## src/rtl/board_ctrl.sv

```systemverilog
// Gomoku 19x19 game-state controller: cursor, stone maps, turn countdown and a
// sequential five-in-a-row checker. Optional turn timer enabled by `TURN_TIMER_EN.
//
// state   | meaning
// --------+-----------------------------------------------------------
// S_IDLE  | waiting for btn_start; last game's board held for display
// S_PLAY  | accepting cursor moves, placements and 1 Hz ticks
// S_CHECK | probing one neighbour cell per cycle around the last stone
// S_OVER  | game finished; board and winner held until btn_start
module board_ctrl #(
  parameter int TURN_SECONDS = 15
) (
  input  logic         clk,
  input  logic         rst_sys,
  input  logic         btn_up,
  input  logic         btn_down,
  input  logic         btn_left,
  input  logic         btn_right,
  input  logic         btn_place,
  input  logic         btn_start,
  input  logic         tick_1hz,
  output logic [360:0] map,
  output logic [360:0] white_map,
  output logic [4:0]   x_index,
  output logic [4:0]   y_index,
  output logic [4:0]   num,
  output logic [1:0]   state,
  output logic         turn,
  output logic [1:0]   winner
);

  typedef enum logic [1:0] {S_IDLE, S_PLAY, S_CHECK, S_OVER} st_t;

`ifdef TURN_TIMER_EN
  localparam logic [4:0] NUM_RELOAD = 5'(TURN_SECONDS);
`else
  localparam logic [4:0] NUM_RELOAD = 5'd0;
`endif

  st_t                st, st_nx;
  logic [360:0]       map_nx, white_nx;
  logic [4:0]         x_nx, y_nx, num_nx;
  logic               turn_nx;
  logic [1:0]         winner_nx;
  logic [8:0]         moves, moves_nx;
  logic [4:0]         last_x, last_y, last_x_nx, last_y_nx;
  logic [1:0]         dir, dir_nx, dir_inc;
  logic               side, side_nx;
  logic [2:0]         step, step_nx;
  logic [3:0]         cnt, cnt_nx, cnt_inc;
  logic signed [5:0]  px, py, px_nx, py_nx, lx, ly;
  logic               inb, hit;
  logic [8:0]         probe_idx, cur_idx;

  // Direction table: (+1,0), (0,+1), (+1,+1), (+1,-1)
  function automatic logic signed [5:0] dir_dx(input logic [1:0] d);
    return (d == 2'd1) ? 6'sd0 : 6'sd1;
  endfunction

  function automatic logic signed [5:0] dir_dy(input logic [1:0] d);
    case (d)
      2'd0:    return 6'sd0;
      2'd3:    return -6'sd1;
      default: return 6'sd1;
    endcase
  endfunction

  assign lx        = $signed({1'b0, last_x});
  assign ly        = $signed({1'b0, last_y});
  assign inb       = (px >= 6'sd0) && (px <= 6'sd18) && (py >= 6'sd0) && (py <= 6'sd18);
  assign probe_idx = inb ? (9'(py[4:0]) * 9'd19 + 9'(px[4:0])) : 9'd0;
  assign hit       = inb && map[probe_idx] && (white_map[probe_idx] == turn);
  assign cur_idx   = 9'(y_index) * 9'd19 + 9'(x_index);
  assign cnt_inc   = cnt + 4'd1;
  assign dir_inc   = dir + 2'd1;

  always_comb begin
    case (st)
      S_IDLE:  state = 2'b00;
      S_OVER:  state = 2'b10;
      default: state = 2'b01;
    endcase
  end

  always_ff @(posedge clk or negedge rst_sys) begin
    if (!rst_sys) begin
      st        <= S_IDLE;
      map       <= '0;
      white_map <= '0;
      x_index   <= 5'd9;
      y_index   <= 5'd9;
      num       <= 5'd0;
      turn      <= 1'b0;
      winner    <= 2'b00;
      moves     <= 9'd0;
      last_x    <= 5'd0;
      last_y    <= 5'd0;
      dir       <= 2'd0;
      side      <= 1'b0;
      step      <= 3'd0;
      cnt       <= 4'd0;
      px        <= 6'sd0;
      py        <= 6'sd0;
    end else begin
      st        <= st_nx;
      map       <= map_nx;
      white_map <= white_nx;
      x_index   <= x_nx;
      y_index   <= y_nx;
      num       <= num_nx;
      turn      <= turn_nx;
      winner    <= winner_nx;
      moves     <= moves_nx;
      last_x    <= last_x_nx;
      last_y    <= last_y_nx;
      dir       <= dir_nx;
      side      <= side_nx;
      step      <= step_nx;
      cnt       <= cnt_nx;
      px        <= px_nx;
      py        <= py_nx;
    end
  end

  always_comb begin
    st_nx     = st;
    map_nx    = map;
    white_nx  = white_map;
    x_nx      = x_index;
    y_nx      = y_index;
    num_nx    = num;
    turn_nx   = turn;
    winner_nx = winner;
    moves_nx  = moves;
    last_x_nx = last_x;
    last_y_nx = last_y;
    dir_nx    = dir;
    side_nx   = side;
    step_nx   = step;
    cnt_nx    = cnt;
    px_nx     = px;
    py_nx     = py;

    case (st)
      S_IDLE: begin
        if (btn_start) begin
          st_nx     = S_PLAY;
          map_nx    = '0;
          white_nx  = '0;
          moves_nx  = 9'd0;
          x_nx      = 5'd9;
          y_nx      = 5'd9;
          turn_nx   = 1'b0;
          num_nx    = NUM_RELOAD;
          winner_nx = 2'b00;
        end
      end

      S_PLAY: begin
        if (btn_place && !map[cur_idx]) begin
          map_nx[cur_idx]   = 1'b1;
          white_nx[cur_idx] = turn;
          last_x_nx = x_index;
          last_y_nx = y_index;
          moves_nx  = moves + 9'd1;
          st_nx     = S_CHECK;
          dir_nx    = 2'd0;
          side_nx   = 1'b0;
          step_nx   = 3'd1;
          cnt_nx    = 4'd1;
          px_nx     = $signed({1'b0, x_index}) + dir_dx(2'd0);
          py_nx     = $signed({1'b0, y_index}) + dir_dy(2'd0);
        end else begin
          if (btn_up)
            y_nx = (y_index == 5'd0) ? 5'd18 : y_index - 5'd1;
          else if (btn_down)
            y_nx = (y_index == 5'd18) ? 5'd0 : y_index + 5'd1;
          else if (btn_left)
            x_nx = (x_index == 5'd0) ? 5'd18 : x_index - 5'd1;
          else if (btn_right)
            x_nx = (x_index == 5'd18) ? 5'd0 : x_index + 5'd1;
`ifdef TURN_TIMER_EN
          if (tick_1hz) begin
            if (num == 5'd0) begin
              turn_nx = ~turn;
              num_nx  = NUM_RELOAD;
            end else begin
              num_nx = num - 5'd1;
            end
          end
`endif
        end
      end

      S_CHECK: begin
        if (hit && (cnt_inc >= 4'd5)) begin
          st_nx     = S_OVER;
          winner_nx = turn ? 2'b10 : 2'b01;
        end else if (hit && (step != 3'd4)) begin
          cnt_nx  = cnt_inc;
          step_nx = step + 3'd1;
          px_nx   = side ? px - dir_dx(dir) : px + dir_dx(dir);
          py_nx   = side ? py - dir_dy(dir) : py + dir_dy(dir);
        end else begin
          // Side finished; a hit on the 4th step still counts toward the run
          if (hit)
            cnt_nx = cnt_inc;
          if (!side) begin
            side_nx = 1'b1;
            step_nx = 3'd1;
            px_nx   = lx - dir_dx(dir);
            py_nx   = ly - dir_dy(dir);
          end else if (dir == 2'd3) begin
            if (moves == 9'd361) begin
              st_nx     = S_OVER;
              winner_nx = 2'b11;
            end else begin
              st_nx   = S_PLAY;
              turn_nx = ~turn;
              num_nx  = NUM_RELOAD;
            end
          end else begin
            dir_nx  = dir_inc;
            side_nx = 1'b0;
            step_nx = 3'd1;
            cnt_nx  = 4'd1;
            px_nx   = lx + dir_dx(dir_inc);
            py_nx   = ly + dir_dy(dir_inc);
          end
        end
      end

      S_OVER: begin
        if (btn_start)
          st_nx = S_IDLE;
      end

      default: st_nx = S_IDLE;
    endcase
  end

`ifndef TURN_TIMER_EN
  logic unused_tick;
  assign unused_tick = tick_1hz;
`endif

endmodule

```

## config.mk

```make
export PLATFORM = asap7
export DESIGN_NAME = board_ctrl
export DESIGN_NICKNAME = d
export VERILOG_FILES = /design/src/rtl/board_ctrl.sv
export SDC_FILE = /design/constraint.sdc
export NUM_CORES = 2
export LEC_CHECK = 0
export BUFFER_PORTS_ARGS = -buffer_cell BUFx4_ASAP7_75t_R
export CORE_ASPECT_RATIO = 0.6
export CORE_MARGIN = 0.5
export CORE_UTILIZATION = 25
export CORNER = BC
export CTS_CLUSTER_DIAMETER = 10
export DETAILED_ROUTE_END_ITERATION = 7
export GPL_TIMING_DRIVEN = 0
export PLACE_DENSITY = 0.45
export SETUP_SLACK_MARGIN = 10.0
export SLEW_MARGIN = 20
export SYNTH_ARGS = -nofsm -noshare
export SYNTH_HDL_FRONTEND = slang
export SYNTH_SLANG_ARGS = --single-unit
```

## constraint.sdc

```tcl
# times in ps, capacitances in fF
create_clock -name clk -period 970 [get_ports clk]
set_clock_uncertainty 15 [all_clocks]
set_input_delay 97 -clock clk [delete_from_list [all_inputs] [get_ports clk]]
set_output_delay 97 -clock clk [all_outputs]
set_load 5 [all_outputs]
```

# == Word level (Yosys, flattened, before mapping) ==
# Cells that the tools add are included.
# word_totals
word_cells,227
latch_bits,0
mem_bits_rw,0
output_inout_bits,742
reg_bits,783
n_memories,0
romBits,0
in_bits,9
# op_classes
n_reduce_logical,29
shifts,0
n_lt_le_gt_ge,8
multipliers,2
muxes,119
n_eq_ne,31
addsub,19
div,0
bitwise_logic,2
# op_table
op,count
case mux 361 bit (2 select lines),2
two-way mux 361 bit,3
bitwise mux 361 bit,1
bitwise OR 361 bit,1
two-way mux 6 bit,24
two-way mux 5 bit,19
case mux 6 bit (2 select lines),4
two-way mux 2 bit,19
case mux 5 bit (2 select lines),3
binary-select mux 1 bit (select 9 bit),3
two-way mux 9 bit,3
two-way mux 4 bit,6
"!= test 2 bit, second input constant",12
AND reduction 6 bit,4
"!= test 3 bit, second input constant",7
"less-than comparator 9 x 10 -> 1 bit, second input constant",2
adder 6 bit,3
adder 9 x 5 -> 9 bit,2
"multiplier 5 x 5 -> 9 bit, second input constant",2
case mux 9 bit (2 select lines),1
subtractor 6 bit,3
two-way mux 1 bit,17
two-way mux 3 bit,5
"greater-or-equal comparator 6 x 1 -> 1 bit, second input constant",2
other kinds (34),62

# == Longest topological paths before layout ==
# depth
depth_word,19
depth_mapped,26
mapped_depth_nobuf,21

# == Worst setup path before layout ==
# OpenSTA, ideal clock, no wires.
# synth_timing
path_kind,register -> register
from,register y_index[1]
to,register white_map[252]
slack_ps,274.1
path_stages_with_launch,24
required_ps,940.2
setup_time_ps,14.8
arrival_time_ps,666.1
period_less_slack_ps,695.9
cell_sequence,DFFASRHQNx1 > INVx1 > FAx1 > BUFx3 > OR3x1 > BUFx3 > OR2x2 > FAx1 > MAJx2 > INVx1 > MAJx2 > FAx1 > INVx1 > NOR2x1 > OA211x2 > OR3x1 > AOI221x1 > AO31x2 > AO21x1 > BUFx3 > AND3x1 > BUFx2 > AND3x1 > AO21x1
# synth_via
elab_chain_len,9
word_cells_on_any_way,16
# synth_lines
item,line,source
from (decl),25,"output logic [4:0] y_index,"
from (signal assigned),109,y_index <= y_nx;
multiplier 5 x 5 -> 9 bit *,73,assign cur_idx = 9'(y_index) * 9'd19 + 9'(x_index);
adder 9 x 5 -> 9 bit *,73,
less-than comparator 9 x 10 -> 1 bit (not written as such) / greater-or-equal comparator 9 x 1 -> 1 bit (equally long branches),162,white_nx[cur_idx] = turn;
logical AND 1 bit (not written as such),162,
two-way mux 1 bit (not written as such),162,
demux 1 bit (select 9 bit),162,
bitwise mux 361 bit,162,
two-way mux 361 bit,160,if (btn_place && !map[cur_idx]) begin
case mux 361 bit (2 select lines),144,case (st)
to (signal assigned),107,white_map <= white_nx;
to (decl),23,"output logic [360:0] white_map,"
# Every way passes the cells marked *; elsewhere a longest branch is shown, timed or not. The select of a mux whose other input is x is not followed.
# A chain may end at the register's enable or synchronous reset.

# == Final worst setup path ==
# layout_timing
from,register y_index[0]
to,register white_map[253]
# Same word-level chain as after synthesis.

==> run_results.csv <==
group,metric,value,unit
clocking,numCtsBuffers,48,
min_path,hp-class,"input port to asynchronous set/reset pin",
synth,synthTopCellsByArea,"DFFASRHQNx1 (39%), NAND2x1 (7.2%), AO21x1 (6.7%)",
synth,yosysTopAreaCell,"DFFASRHQNx1",
place,dp.cells,7784,
worst_setup_path,cp-start-kind,"register",
sta,rsz0062_at_grt,"false",
pwr,p_per_area,13100,nW/um^2
synth,synthXorXnorAreaFrac,0.01090,
detailed_routing,vias_per_cell,10.17,
finish,area_growth,20.84,%
die,core_area,2996,um^2
global_routing,use_m4,0.1628,
place,io_buffers,743,
die,ios,751,
detailed_routing,ant_nets,0,
clocking,path_clk_slew,13,ps
global_routing,grt_max_degree,133,
worst_setup_path,reg2reg_depth,22,
synth,postSynthAreaPerCell,0.1298,um^2
global_routing,grt.busiest_layer,"M2",
global_routing,m3_usage,0.3057,
pwr,peakVddDrop,9.446,mV
global_routing,track_usage,0.1818,
sta,slew_viol_final,9,
sta,final.setup.worst_slack,27.47,ps
status,violations,"slew limit",
finish,instances_no_fill,7877,
finish,drive_gt1_frac,0.2820,
worst_setup_path,cp-end-kind,"register",
global_routing,overflow,0,
worst_setup_path,slowest_delay,124,ps
global_routing,grt_pass1_wl,60260,um
synth,yosys-top-cells-count,"INVx1 (791), DFFASRHQNx1 (778), NAND2x1 (616)",
synth,synth_compound_area_frac,0.2752,
worst_setup_path,timing.rr.start,"y_index[0]",
synth,synth_area,750.4,um^2
sta,tns,0,ps
synth,ys_seq_area_frac,0.3930,
sta,setup_violations,0,
sta,worst_pin_slew,323.5,ps
synth,synth_comb_area_leader,"compound AO/OA/AOI/OAI gates",
sta,relSlewSlack,-0.01089,
die,die_h,43.44,um
synth,synthAdderAreaFrac,0.007053,
detailed_routing,drc,0,
synth,async_reset_ff_frac,1.000,
finish,nets,7401,
synth,ys_warn_count,1,
worst_setup_path,critPathKind,"register to register",
worst_setup_path,critPathArrivalTime,992,ps
synth,yosysTopAreaCellShare,0.3930,
worst_setup_path,rrSetupSlack,27,ps
clocking,insertion_delay,85,ps
worst_setup_path,crit_chain,"BUFx3, INVx1, FAx1, BUFx3, OR3x1, BUFx3, OR2x2, FAx1, NOR2x1, BUFx2, OA21x2, OR5x1, AO32x1, OA31x2, OAI21x1, AO31x2, AO21x1, BUFx3, AND3x1, BUFx2, AND3x1, AO21x1",
synth,ys.flop_type,"DFFASRHQNx1",
place,pre_cts_slack,43.05,ps
clocking,tritoncts,"built",
global_routing,m2_usage,0.3934,
global_routing,grt_pass1_vias,58280,
die,die_x,71.73,um
clocking,clockBufferDepth,3,
die,initial_utilization,0.2504,
detailed_routing,vias,80110,
synth,ys_seq_elements,778,
finish,post-route-util,0.3026,
detailed_routing,drt_wl_total,49750,um
detailed_routing,drt_iter0_markers,2562,
clocking,clock_sinks,778,
flow_run,drv_cap,0,
clocking,root_buffer,"BUFx16f",
sta,hold_viol,0,
die,die-area,3116,um^2
place,place_hpwl,37910,um
pwr,p_leak,513.1,nW
finish,n_antenna_cell,0,
worst_setup_path,crit_fanout,10,
worst_setup_path,cp_data_required_time,1020,ps
sta,fin_crit_sh,0.9717,
synth,synthCells,5780,
worst_setup_path,cp-endpoint,"white_map[253]",
synth,synth.distinct_cells,52,
synth,synth-simple-area-share,0.2133,
status,status,"finished, violations left",
worst_setup_path,worstSetupStartpoint,"y_index[0]",
detailed_routing,wire_per_inst,6.316,um
place,place_congestion,0.7315,
worst_setup_path,r2r-end,"white_map[253]",
worst_setup_path,cpMaxStageDelayCell,"FAx1",
clocking,htree_levels,2,
sta,fmax,1061,MHz
sta,fin_crit,942.5,ps
detailed_routing,first_pass_iters,6,
synth,synth_most_common_cell,"INVx1",
worst_setup_path,path_common_cell,"BUFx3",
die,rows,157,
[sequential cells by signal, indices dropped and copies added (netlist names), 4 cells and up]
register / cells
py: 6
map: 361
cnt: 4
px: 6
y_index: 5
x_index: 5
last_y: 5
white_map: 361
last_x: 5
moves: 9
[repair_timing]
item	CTS	global route
setup endpoints to repair	0	2
hold endpoints to repair	20	0
resized for setup	0	0
hold buffers	1	0
setup buffers	0	3
[kinds of logic after synthesis]
group                      Yosys count
adders and majority gates           27
DFF                                778
and+or+nand+nor                   1802
xor gates and xnor gates            51
other                                2
AOI/OAI and AO/OA                 1802
buffers and inverters             1318
[power breakdown]
part           total, mW  switching [mW]  leakage [nW]  internal [mW]
clock               1.28           0.547          26.3          0.736
combinational       9.49            6.64           409           2.85
sequential          1.10           0.190          78.0          0.908
total               11.9            7.38           513           4.49
[cells in the final DEF (no fill, tap or decap), drive strengths merged, types with 14 or more instances in the layout]
cell,count
AND2,86
AND3,543
AND4,22
AO21,574
AO211,16
AO221,118
AO32,25
AOI21,393
AOI22,74
AOI221,24
BUF,1347
DFFASRHQN,778
FA,24
INV,802
NAND2,621
NOR2,384
OA21,204
OA211,250
OA222,31
OAI21,22
OR2,14
OR3,80
OR4,32
TIEHI,778
XNOR2,32
XOR2,19
[metrics by stage]
stage / cell area, um^2 / hold slack (ps) / power (mW)
6_report: 906.8 / 22.72 / 11.88
5_1_grt: 906.8 / 17.49 / 11.58
4_1_cts: 905.5 / 6.751 / 11.21
3_5_place_dp: 877.2 / 24.67 / 9.942
3_3_place_gp: 874.2 / 24.27 / 9.936
2_1_floorplan: 784.6 / 23.34 / 6.700
[metal layers]
metal,wire length [um],part of all wire,vias to the layer above
M1,-,-,21850
M2,16710,0.34,44950
M3,19770,0.40,11260
M5,2215,0.045,149
M6,178,0.0036,7
M7,5,0.00010,-
M4,10870,0.22,1904
[worst max-delay path, delay by kind of cell (launching register included)]
kind                       cells  cell delay, ps
AOI/OAI and AO/OA              7             166
adders and majority gates      2             179
buffers and inverters          7             225
DFF                            1              39
and+or+nand+nor                6             229
[area by class of cell]
class | count | area [um^2]
multi-input combinational | 3682 | 380.0
sequential | 778 | 294.9
buffer | 526 | 40.72
clock buffer | 64 | 22.99
fill | 14330 | 2090
clock inverter | 22 | 5.322
inverter | 792 | 34.66
timing repair buffer | 757 | 80.09
tap | 473 | 13.79
tie | 783 | 34.25
[how the worst min path moves through the flow]
stage	cells past startpoint	start	to
after floorplan	1	map[0]	map[0]
after global placement	1	map[173]	map[173]
after detailed placement	1	map[207]	map[207]
after CTS	2	rst_sys	white_map[356]
after global routing	2	rst_sys	map[356]
final	2	rst_sys	white_map[356]
Power figures use the tool's default switching activity.
